[src/rtl/uart_pkg.sv]
// Shared types and constants for the message UART transmitter.
//   tx_state_t : transmitter FSM states
//   phase_t    : which part of the output is being sent (RAM message, CR, LF)
//   CHAR_CR / CHAR_LF : line terminator bytes appended after the message
package uart_pkg;

    typedef enum logic [2:0] {
        IDLE,
        FETCH,
        LOAD,
        START_BIT,
        DATA,
        STOP_BIT,
        FINISH
    } tx_state_t;

    typedef enum logic [1:0] {
        MSG,
        CR,
        LF
    } phase_t;

    localparam logic [7:0] CHAR_CR = 8'h0D;
    localparam logic [7:0] CHAR_LF = 8'h0A;

endpackage

[src/rtl/uart_baud_tick.sv]
// Bit-period timer: a down-counter that reloads to BIT_TICKS-1 on restart
// or after reaching zero.
//   clock   : system clock
//   reset   : asynchronous, active-high
//   restart : reload the counter so a new bit period begins next cycle
//   tick    : high on the final cycle of each bit period
module uart_baud_tick #(
    parameter int BIT_TICKS = 434
) (
    input  logic clock,
    input  logic reset,
    input  logic restart,
    output logic tick
);

    localparam int CW = (BIT_TICKS > 1) ? $clog2(BIT_TICKS) : 1;

    logic [CW-1:0] count;

    always_ff @(posedge clock or posedge reset) begin
        if (reset) begin
            count <= '0;
        end else if (restart || count == '0) begin
            count <= CW'(BIT_TICKS - 1);
        end else begin
            count <= count - 1'b1;
        end
    end

    assign tick = (count == '0);

endmodule

[src/rtl/message_uart_tx.sv]
// Reads the decrypted-message RAM from address 0 upward and sends each byte
// as an 8N1 UART frame, optionally followed by CR/LF, then pulses done.
//   clock       : system clock
//   reset       : asynchronous, active-high
//   start       : begin a transmission (sampled only while idle)
//   ram_address : RAM read address (holds the last fetched index)
//   ram_q       : RAM read data, valid two edges after ram_address changes
//   tx          : registered serial output, idles high
//   busy        : transmission in progress
//   done        : one-cycle pulse after the final stop bit
module message_uart_tx
    import uart_pkg::*;
#(
    parameter int CLK_FREQ    = 50000000,
    parameter int BAUD        = 115200,
    parameter int MSG_LEN     = 32,
    parameter int ADDR_W      = 5,
    parameter int STOP_ON_NUL = 1,
    parameter int APPEND_CRLF = 1
) (
    input  logic              clock,
    input  logic              reset,
    input  logic              start,
    output logic [ADDR_W-1:0] ram_address,
    input  logic [7:0]        ram_q,
    output logic              tx,
    output logic              busy,
    output logic              done
);

    localparam int BIT_TICKS = CLK_FREQ / BAUD;
    localparam logic [ADDR_W-1:0] LAST_IDX = ADDR_W'(MSG_LEN - 1);

    tx_state_t         state, state_next;
    phase_t            phase, phase_next;
    logic [ADDR_W-1:0] idx, idx_next;
    logic [7:0]        shift_reg, shift_next;
    logic [2:0]        bit_cnt, bit_cnt_next;
    logic              tx_next;
    logic              restart;
    logic              tick;

    uart_baud_tick #(
        .BIT_TICKS(BIT_TICKS)
    ) u_baud (
        .clock  (clock),
        .reset  (reset),
        .restart(restart),
        .tick   (tick)
    );

    always_ff @(posedge clock or posedge reset) begin
        if (reset) begin
            state     <= IDLE;
            phase     <= MSG;
            idx       <= '0;
            shift_reg <= '0;
            bit_cnt   <= '0;
            tx        <= 1'b1;
        end else begin
            state     <= state_next;
            phase     <= phase_next;
            idx       <= idx_next;
            shift_reg <= shift_next;
            bit_cnt   <= bit_cnt_next;
            tx        <= tx_next;
        end
    end

    always_comb begin
        state_next   = state;
        phase_next   = phase;
        idx_next     = idx;
        shift_next   = shift_reg;
        bit_cnt_next = bit_cnt;
        restart      = 1'b0;

        case (state)
            IDLE: begin
                if (start) begin
                    state_next = FETCH;
                    phase_next = MSG;
                    idx_next   = '0;
                end
            end
            FETCH: state_next = LOAD;
            LOAD: begin
                case (phase)
                    MSG: begin
                        if (STOP_ON_NUL != 0 && ram_q == 8'h00) begin
                            if (APPEND_CRLF != 0) begin
                                phase_next = CR;
                                state_next = LOAD;
                            end else begin
                                state_next = FINISH;
                            end
                        end else begin
                            shift_next = ram_q;
                            state_next = START_BIT;
                            restart    = 1'b1;
                        end
                    end
                    CR: begin
                        shift_next = CHAR_CR;
                        state_next = START_BIT;
                        restart    = 1'b1;
                    end
                    default: begin
                        shift_next = CHAR_LF;
                        state_next = START_BIT;
                        restart    = 1'b1;
                    end
                endcase
            end
            // Later bit boundaries fall on tick, where the counter wraps
            // itself, so only entry from LOAD needs an explicit restart.
            START_BIT: begin
                if (tick) begin
                    state_next   = DATA;
                    bit_cnt_next = '0;
                end
            end
            DATA: begin
                if (tick) begin
                    shift_next   = shift_reg >> 1;
                    bit_cnt_next = bit_cnt + 3'd1;
                    if (bit_cnt == 3'd7) begin
                        state_next = STOP_BIT;
                    end
                end
            end
            STOP_BIT: begin
                if (tick) begin
                    case (phase)
                        MSG: begin
                            if (idx == LAST_IDX) begin
                                if (APPEND_CRLF != 0) begin
                                    phase_next = CR;
                                    state_next = LOAD;
                                end else begin
                                    state_next = FINISH;
                                end
                            end else begin
                                idx_next   = idx + 1'b1;
                                state_next = FETCH;
                            end
                        end
                        CR: begin
                            phase_next = LF;
                            state_next = LOAD;
                        end
                        default: state_next = FINISH;
                    endcase
                end
            end
            FINISH:  state_next = IDLE;
            default: state_next = IDLE;
        endcase

        // tx is registered from the next-state view so the line changes
        // exactly at the bit boundary with no combinational path to the pin.
        case (state_next)
            START_BIT: tx_next = 1'b0;
            DATA:      tx_next = shift_next[0];
            default:   tx_next = 1'b1;
        endcase
    end

    assign ram_address = idx;
    assign busy        = (state != IDLE) && (state != FINISH);
    assign done        = (state == FINISH);

endmodule

[config.mk]
export PLATFORM = asap7
export DESIGN_NAME = message_uart_tx
export DESIGN_NICKNAME = d
export VERILOG_FILES = /design/src/rtl/uart_pkg.sv /design/src/rtl/uart_baud_tick.sv /design/src/rtl/message_uart_tx.sv
export SDC_FILE = /design/constraint.sdc
export NUM_CORES = 1
export LEC_CHECK = 0
export ABC_CLOCK_PERIOD_IN_PS = 540
export BUFFER_PORTS_ARGS = -buffer_cell BUFx2_ASAP7_75t_R
export CORE_MARGIN = 2.5
export CORE_UTILIZATION = 50
export CORNER = WC
export CTS_CLUSTER_SIZE = 28
export DETAILED_ROUTE_END_ITERATION = 16
export PLACE_DENSITY_LB_ADDON = 0.08
export SLEW_MARGIN = 20
export SYNTH_ARGS = -nofsm -noshare
export SYNTH_HDL_FRONTEND = slang
export SYNTH_SLANG_ARGS = --single-unit
[constraint.sdc]
# times in ps, capacitances in fF
create_clock -name clock -period 540 [get_ports clock]
set_clock_uncertainty 10 [all_clocks]
set_input_delay 108 -clock clock [delete_from_list [all_inputs] [get_ports clock]]
set_output_delay 108 -clock clock [all_outputs]
set_load 1 [all_outputs]
==> impl_metrics.py, run 1 <==
metrics = {
    "cells_and_area": {
        "drive_gt1_frac": 0.286,
        "nets": 265,
        "final_util": 0.592,
        "largest_reg_flops": 9,
        "final_cell_area_um2": 32.2,
        "syn2layout_area_growth_pct": 13.9,
        "antenna_cells": 0,
    },
    "worst_setup_path": {
        "worst_path_max_delay_cell": "DFFASRHQNx1",
        "crit_chain": "INVx1, AND2x2, OR3x1, BUFx2",
        "path_class": "register to primary output",
        "cp_max_fo": 11,
        "cp_slowest_stage_delay_ps": 143,
        "r2r_slack_ps": 58,
        "r2r_start": "state[1]",
        "required_ps": 422,
        "worstSetupEndpointType": "primary output",
        "reg2regPathDepth": 5,
        "cp.depth": 4,
        "crit_arrival_ps": 391,
        "critPathBufInv": 2,
        "cp-endpoint": "busy",
        "timing.rr.end": "u_baud.count[1]",
        "critPathLaunch": "state[1]",
        "crit_family": "flip-flops",
        "critPathLaunchType": "register",
    },
    "clock_network": {
        "cts_tree": "built",
        "cts_setup_buffers": 0,
        "cts.clk_slew.worst_paths_ps": 45,
        "cts_buffers": 5,
        "ctsResizeCount": 0,
        "clkSinkCount": 31,
        "clk_path_buf_depth": 2,
        "cts_hold_buf": 0,
        "clk_latency_ps": 74,
        "htreeDepth": 2,
        "cts-root-buf": "BUFx2",
    },
    "detailed_routing": {
        "ant_nets": 0,
        "drt_wl_total_um": 537,
        "wl_m3_um": 245,
        "top_layer": "M5",
        "drtIter0Drc": 68,
        "drc": 0,
        "wire_per_inst_um": 1.74,
        "avgViaCountPerCell": 6.32,
        "drt-m2-wl_um": 223,
        "vias": 1952,
        "drtPass1Iterations": 3,
        "dr_wl_m4_um": 48,
    },
    "power": {
        "seq_power_share": 0.464,
        "power_frac_comb": 0.295,
        "p_clk_frac": 0.241,
        "switchingPower_uw": 48.0,
        "irDropWorstVdd_mv": 1.16,
        "p_sw_frac": 0.319,
        "p_int_uw": 102,
        "pwr_density_cell_mw_per_mm2": 4670,
        "p_leak_nw": 324,
    },
    "synthesis": {
        "synth_area_um2": 28.3,
        "ys_ff_latch": 31,
        "syn_inst": 206,
        "ys_types": 36,
        "yosysWarnings": 1,
        "seq_area_frac_synth": 0.416,
        "synth_area_per_cell_um2": 0.137,
    },
    "timing": {
        "tightest_slew_ps": 209,
        "drv_slew": 0,
        "rsz0062_at_grt": "no",
        "finalCritPeriodShare": 0.943,
        "fin_setup_tns_ps": 0,
        "hold_violations": 0,
        "fmax_mhz": 1960,
        "worst_hold_slack_ps": 48.7,
        "slew_headroom": 0.347,
        "setup_ws_ps": 30.6,
        "finalSetupViolCount": 0,
        "fin_crit_ps": 509,
    },
    "global_route": {
        "grt_pass1_vias": 1803,
        "grt_max_degree": 32,
        "grt_pass1_wl_um": 882,
        "grt_overflow": 0,
        "grt.total_usage": 0.0438,
    },
    "placement": {
        "dpl_cell_area_um2": 31.4,
        "hpwl_um": 413,
        "io_buffer_count": 18,
        "routabilityCongestion": 0.539,
        "dpl_worst_slack_ps": 65.2,
    },
    "die": {
        "core_area_um2": 54.3,
        "start_util": 0.520,
        "die_h_um": 12.5,
        "placementRows": 27,
        "die_area_um2": 157,
        "die_x_um": 12.5,
        "io_pins": 19,
    },
    "run_status": {
        "status": "complete, no violations",
    },
    "min_path": {
        "hold_start": "ram_q[7]",
        "hold_class": "primary input to register",
    },
    "run": {
        "drv_cap": 0,
    },
}
-- worst reg2reg max path, stage delays in order, from the launching register on --
cell	delay (ps)
DFFASRHQNx1	143
INVx1	48
AND3x1	63
NAND2x1	81
BUFx2	65
AND3x1	44
-- cell usage in the layout (no fill, tap or decap), drive strengths merged --
master,netlist,layout
AOI21,3,3
AO22,1,1
OA31,1,1
AND5,3,3
AOI211,1,1
INV,25,25
AND4,5,5
NAND2,15,15
TIEHI,1,31
XNOR2,4,4
OR5,1,1
AND2,15,15
AO221,4,4
NOR2,10,10
OAI22,1,1
AO21,11,11
AO222,1,1
OR3,10,10
AND3,23,23
DFFASRHQN,31,31
OA211,1,1
OR2,3,3
OAI21,3,3
AO32,2,2
BUF,13,32
OA21,8,8
OR4,5,5
OA22,2,2
XOR2,2,2
NAND3,1,1
-- metal layers --
metal | vias up | global-route usage
M1 | 770 | -
M4 | 17 | 0.0194
M6 | 0 | 0
M5 | 0 | 0.0151
M7 | - | 0
M2 | 1069 | 0.100
M3 | 96 | 0.0800
-- how the worst min path moves through the flow --
| stage | endpoint | slack (ps) | cells past startpoint |
|---|---|---|---|
| 6_report | shift_reg[7] | 49 | 2 |
| 3_3_place_gp | shift_reg[7] | 96 | 2 |
| 5_1_grt | shift_reg[7] | 41 | 2 |
| 4_1_cts | shift_reg[7] | 46 | 2 |
| 3_5_place_dp | ram_address[3] | 96 | 1 |
| 2_1_floorplan | ram_address[3] | 86 | 1 |
-- Yosys cell counts, drive strengths merged --
library cell | instances | area share
AND2 | 15 | 0.046
AND3 | 23 | 0.072
AND4 | 5 | 0.019
AND5 | 3 | 0.012
AO21 | 11 | 0.035
AO22 | 1 | 0.0046
AO221 | 4 | 0.021
AO222 | 1 | 0.0062
AO32 | 2 | 0.0083
AOI21 | 3 | 0.012
AOI211 | 1 | 0.0062
BUF | 13 | 0.054
DFFASRHQN | 31 | 0.42
INV | 25 | 0.039
NAND2 | 15 | 0.046
NAND3 | 1 | 0.0057
NOR2 | 10 | 0.031
OA21 | 8 | 0.029
OA211 | 1 | 0.0041
OA22 | 2 | 0.010
OA31 | 1 | 0.0077
OAI21 | 3 | 0.012
OAI22 | 1 | 0.0052
OR2 | 3 | 0.0093
OR3 | 10 | 0.031
OR4 | 5 | 0.018
OR5 | 1 | 0.0041
TIEHI | 1 | 0.0015
XNOR2 | 4 | 0.023
XOR2 | 2 | 0.011
-- stage by stage --
step | power, mW | cells
after floorplan | 0.112 | 236
after global placement | 0.115 | 301
after detailed placement | 0.115 | 301
after CTS | 0.151 | 309
after global routing | 0.157 | 309
final | 0.150 | 309
-- logic make-up after synthesis --
| family | share of synthesized area |
|---|---|
| and+or+nand+nor | 0.295 |
| AOI/OAI and AO/OA | 0.162 |
| buffers and inverters | 0.0924 |
| DFF | 0.416 |
| xor gates and xnor gates | 0.0341 |
| other | 0.00155 |
-- cell type report --
class / instances / area (um2)
Clock buffer: 8 / 0.787
Fill cell: 318 / 22.1
Inverter: 25 / 1.11
Multi-Input combinational cell: 136 / 13.9
Sequential cell: 31 / 11.8
Tap cell: 54 / 1.57
Tie cell: 31 / 1.36
Timing Repair Buffer: 24 / 1.75
-- power by group through the flow --
stage | Combinational [mW] | Clock, mW | Sequential (mW)
6_report | 0.0444 | 0.0362 | 0.0698
4_1_cts | 0.0443 | 0.0368 | 0.0699
3_5_place_dp | 0.0439 | 0 | 0.0712
3_3_place_gp | 0.0441 | 0 | 0.0710
5_1_grt | 0.0470 | 0.0386 | 0.0711
2_1_floorplan | 0.0431 | 0 | 0.0689
Note: power is estimated with default switching activity, not from simulation.
==> run 2, diff against run 1 <==
- CORE_UTILIZATION: 50 -> 59
==> run 2 against run 1 <==
Routed wire length fell by 2.2%. Via count increased by 0.36%. Non-clock buffer count shrank 1. Largest power group unchanged. Critical endpoint unchanged. Clock-buffer cell count down 1.
==> impl_metrics.py, run 2 (same netlist as run 1, synthesis figures left out) <==
metrics = {
    "clock_network": {
        "cts.clk_slew.worst_paths_ps": 47,
        "cts-root-buf": "BUFx2",
        "ctsResizeCount": 0,
        "cts_buffers": 5,
        "cts_tree": "built",
        "clk_latency_ps": 77,
        "htreeDepth": 2,
        "cts_setup_buffers": 0,
        "cts_hold_buf": 0,
        "clkSinkCount": 31,
        "clk_path_buf_depth": 2,
    },
    "timing": {
        "fin_crit_ps": 503,
        "fin_setup_tns_ps": 0,
        "drv_slew": 0,
        "slew_headroom": 0.349,
        "finalSetupViolCount": 0,
        "finalCritPeriodShare": 0.932,
        "fmax_mhz": 1990,
        "rsz0062_at_grt": "no",
        "hold_violations": 0,
        "tightest_slew_ps": 208,
    },
    "cells_and_area": {
        "syn2layout_area_growth_pct": 12.8,
        "nets": 264,
        "largest_reg_flops": 9,
        "drive_gt1_frac": 0.283,
        "antenna_cells": 0,
        "most-common-layout-cells": "DFFASRHQNx1, TIEHIx1, BUFx2, INVx1, AND3x1",
    },
    "power": {
        "pwr_density_cell_mw_per_mm2": 4660,
        "seq_power_share": 0.470,
        "switchingPower_uw": 49.1,
        "power_uw": 149,
        "p_clk_frac": 0.232,
        "p_sw_frac": 0.330,
        "irDropWorstVdd_mv": 1.09,
        "p_leak_nw": 322,
        "power_frac_comb": 0.298,
        "p_int_uw": 99.2,
    },
    "die": {
        "io_pins": 19,
        "placementRows": 24,
        "start_util": 0.636,
        "core_area_um2": 44.4,
        "die_h_um": 11.9,
        "die_area_um2": 142,
        "die_x_um": 11.9,
    },
    "run": {
        "drv_cap": 0,
    },
    "global_route": {
        "grt_pass1_wl_um": 864,
        "grt.total_usage": 0.0471,
        "grt_max_degree": 32,
        "grt_overflow": 0,
        "grt_pass1_vias": 1795,
    },
    "worst_setup_path": {
        "worst_path_max_delay_cell": "DFFASRHQNx1",
        "cp_max_fo": 9,
        "r2r_slack_ps": 61,
        "crit_family": "flip-flops",
        "worstSetupEndpointType": "primary output",
        "cp_slowest_stage_delay_ps": 137,
        "crit_chain": "INVx1, AND2x2, OR3x1, BUFx2",
        "critPathLaunchType": "register",
        "crit_arrival_ps": 385,
        "critPathBufInv": 2,
        "required_ps": 422,
        "path_class": "register to primary output",
    },
    "detailed_routing": {
        "drt_wl_total_um": 525,
        "wire_per_inst_um": 1.74,
        "avgViaCountPerCell": 6.49,
        "drt-m2-wl_um": 203,
        "wl_m3_um": 239,
        "drtIter0Drc": 74,
        "dr_wl_m4_um": 55,
        "drc": 0,
        "drtPass1Iterations": 2,
        "vias": 1959,
        "ant_nets": 0,
    },
    "min_path": {
        "hold_class": "primary input to register",
    },
    "placement": {
        "io_buffer_count": 18,
        "routabilityCongestion": 0.527,
        "hpwl_um": 400,
    },
    "run_status": {
        "status": "complete, no violations",
    },
}
==> run 2: changes by cell type in the layout (fill, tap and decap cells not counted) <==
cell | before | now
BUFx8 | 2 | 0
BUFx10 | 0 | 1
BUFx2 | 30 | 29
INVx4 | 0 | 1
==> run 2: power groups by stage <==
stage	sequential, mW	clock, mW	combinational (mW)
3_3_place_gp	0.0708	0	0.0436
2_1_floorplan	0.0689	0	0.0431
5_1_grt	0.0708	0.0367	0.0467
3_5_place_dp	0.0711	0	0.0439
4_1_cts	0.0699	0.0349	0.0442
6_report	0.0699	0.0344	0.0443
==> run 2: final cells by class <==
class | count | area (um2)
Tie cell | 31 | 1.36
Sequential cell | 31 | 11.8
Fill cell | 252 | 12.6
Clock buffer | 7 | 0.642
Multi-Input combinational cell | 136 | 13.9
Timing Repair Buffer | 23 | 1.68
Tap cell | 48 | 1.40
Inverter | 25 | 1.11
Clock inverter | 1 | 0.0875
==> run 2: layer usage <==
| metal | track usage | part of all wire | up-vias |
|---|---|---|---|
| M3 | 0.0821 | 0.46 | 112 |
| M5 | 0.0200 | 0.051 | 0 |
| M4 | 0.0224 | 0.10 | 17 |
| M7 | 0 | 0 | - |
| M2 | 0.107 | 0.39 | 1062 |
| M1 | - | - | 768 |
| M6 | 0 | 0 | 0 |
==> run 2: path summary, 6_finish.rpt <==
path,from,end,depth (start not counted)
max in group asynchronous,reset,tx,2
min,ram_q[7],shift_reg[7],2
max reg2reg,state[1],u_baud.count[1],5
min reg2reg,shift_reg[7],shift_reg[7],2
min in group asynchronous,reset,ram_address[1],2
max,state[1],busy,4
==> run 2: per-stage QoR <==
stage	utilization	hold slack, ps	setup WS (ps)	area (um2)	cells
4_1_cts	0.717	45.2	36.5	31.9	302
2_1_floorplan	-	86.4	93.2	29.6	236
5_1_grt	0.717	38.7	21.1	31.9	302
3_3_place_gp	0.701	95.4	68.9	31.1	294
6_report	0.717	46.7	37.0	31.9	302
3_5_place_dp	0.701	96.9	69.6	31.1	294
==> run 3, diff against run 2 <==
- MAX_ROUTING_LAYER: not set -> M5
- SETUP_SLACK_MARGIN: not set -> 2.0
==> run 3 against run 2 <==
Clock-buffer cell count is the same. Maximum frequency rose by 0.21%. Sequential cell count stayed put. First-iteration DRC count down 42%. Sequential power about the same. Non-clock buffer count unchanged. Register-to-register slack worse by 2 ps. Clock power about the same. Setup slack improved by 1.0 ps. Utilization stayed put.
==> impl_metrics.py, run 3 (same netlist as run 1, synthesis figures left out) <==
metrics = {
    "worst_setup_path": {
        "path_class": "register to primary output",
        "timing.rr.end": "u_baud.count[1]",
        "crit_chain": "INVx1, AND2x2, OR3x1, BUFx2",
        "r2r_slack_ps": 59,
        "cp_max_fo": 9,
        "reg2regPathDepth": 5,
        "crit_arrival_ps": 384,
        "required_ps": 422,
        "critPathLaunchType": "register",
        "cp_slowest_stage_delay_ps": 136,
        "r2r_start": "state[1]",
        "worstSetupEndpointType": "primary output",
        "worst_path_max_delay_cell": "DFFASRHQNx1",
    },
    "timing": {
        "slew_headroom": 0.336,
        "drv_slew": 0,
        "finalSetupViolCount": 0,
        "fin_crit_ps": 502,
        "tightest_slew_ps": 212,
        "hold_violations": 0,
        "fin_setup_tns_ps": 0,
        "rsz0062_at_grt": "no",
        "finalCritPeriodShare": 0.930,
        "worst_hold_slack_ps": 45.3,
        "fmax_mhz": 1990,
    },
    "detailed_routing": {
        "drtIter0Drc": 43,
        "dr_wl_m4_um": 58,
        "drtPass1Iterations": 3,
        "ant_nets": 0,
        "drt_wl_total_um": 511,
        "drt-m2-wl_um": 194,
        "wl_m3_um": 238,
        "avgViaCountPerCell": 6.53,
        "vias": 1971,
        "drc": 0,
        "wire_per_inst_um": 1.69,
    },
    "die": {
        "io_pins": 19,
        "core_area_um2": 44.4,
        "die_x_um": 11.9,
        "placementRows": 24,
        "die_h_um": 11.9,
        "die_area_um2": 142,
        "start_util": 0.636,
    },
    "run_status": {
        "status": "complete, no violations",
    },
    "power": {
        "p_leak_nw": 322,
        "pwr_density_cell_mw_per_mm2": 4660,
        "p_sw_frac": 0.330,
        "p_clk_frac": 0.231,
        "p_int_uw": 99.1,
        "power_frac_comb": 0.298,
        "irDropWorstVdd_mv": 1.09,
        "switchingPower_uw": 48.9,
        "seq_power_share": 0.471,
    },
    "clock_network": {
        "ctsResizeCount": 0,
        "clkSinkCount": 31,
        "cts_buffers": 5,
        "cts-root-buf": "BUFx2",
        "cts_setup_buffers": 0,
        "cts_tree": "built",
        "cts.clk_slew.worst_paths_ps": 49,
        "cts_hold_buf": 0,
        "clk_latency_ps": 77,
        "clk_path_buf_depth": 2,
        "htreeDepth": 2,
    },
    "cells_and_area": {
        "most-common-layout-cells": "DFFASRHQNx1, TIEHIx1, BUFx2, INVx1, AND3x1",
        "largest_reg_flops": 9,
        "antenna_cells": 0,
        "syn2layout_area_growth_pct": 12.8,
        "nets": 264,
        "drive_gt1_frac": 0.283,
        "final_cell_area_um2": 31.9,
    },
    "min_path": {
        "min_to": "shift_reg[7]",
        "min_path_cells": 2,
        "hold_start": "ram_q[7]",
        "hold_class": "primary input to register",
    },
    "global_route": {
        "grt_pass1_wl_um": 834,
        "grt_overflow": 0,
        "grt_pass1_vias": 1733,
        "grt.total_usage": 0.0592,
        "grt_max_degree": 32,
    },
    "run": {
        "drv_cap": 0,
    },
    "placement": {
        "dpl_cell_area_um2": 31.1,
        "hpwl_um": 391,
        "routabilityCongestion": 0.575,
        "io_buffer_count": 18,
    },
}
run 3: cell counts in the layout (fill, tap and decap cells not counted):
Identical to the previous run, type by type.
run 3: metrics by stage:
stage / power (mW) / instances / setup slack (ps) / util
6_report: 0.148 / 302 / 38.0 / 0.717
5_1_grt: 0.154 / 302 / 20.3 / 0.717
4_1_cts: 0.149 / 302 / 38.2 / 0.717
3_5_place_dp: 0.115 / 294 / 68.1 / 0.701
3_3_place_gp: 0.114 / 294 / 68.8 / 0.701
2_1_floorplan: 0.112 / 236 / 93.2 / -
run 3: cell type report:
class	instances	area [um2]
multi-input combinational	136	13.9
fill	259	12.6
sequential	31	11.8
timing repair buffer	23	1.68
tap	48	1.40
tie	31	1.36
inverter	25	1.11
clock buffer	7	0.642
clock inverter	1	0.0875
run 3: power by group through the flow:
stage	combinational [mW]	clock, mW	sequential [mW]
2_1_floorplan	0.0431	0	0.0689
3_3_place_gp	0.0436	0	0.0708
3_5_place_dp	0.0441	0	0.0713
4_1_cts	0.0442	0.0345	0.0700
5_1_grt	0.0467	0.0365	0.0709
6_report	0.0443	0.0342	0.0699
run 3: worst max-delay path by stage:
stage	depth (start not counted)	from	end	slack, ps
global route	4	state[1]	busy	20
global placement	6	ram_q[0]	u_baud.count[1]	69
CTS	4	state[1]	busy	38
finish	4	state[1]	busy	38
detailed placement	6	ram_q[0]	u_baud.count[1]	68
floorplan	8	u_baud.count[0]	tx	93
run 3: metal layers:
layer	GRT usage	part of all wire
M7	-	0
M3	0.0829	0.47
M5	0.0162	0.037
M6	-	0
M2	0.100	0.38
M4	0.0236	0.11
run 3: worst max-delay path, delay by kind of cell, from the launching register on:
kind                   cells  cell delay (ps)
flip-flops                 1              136
AND/OR/NAND/NOR            2               91
buffers and inverters      2               80
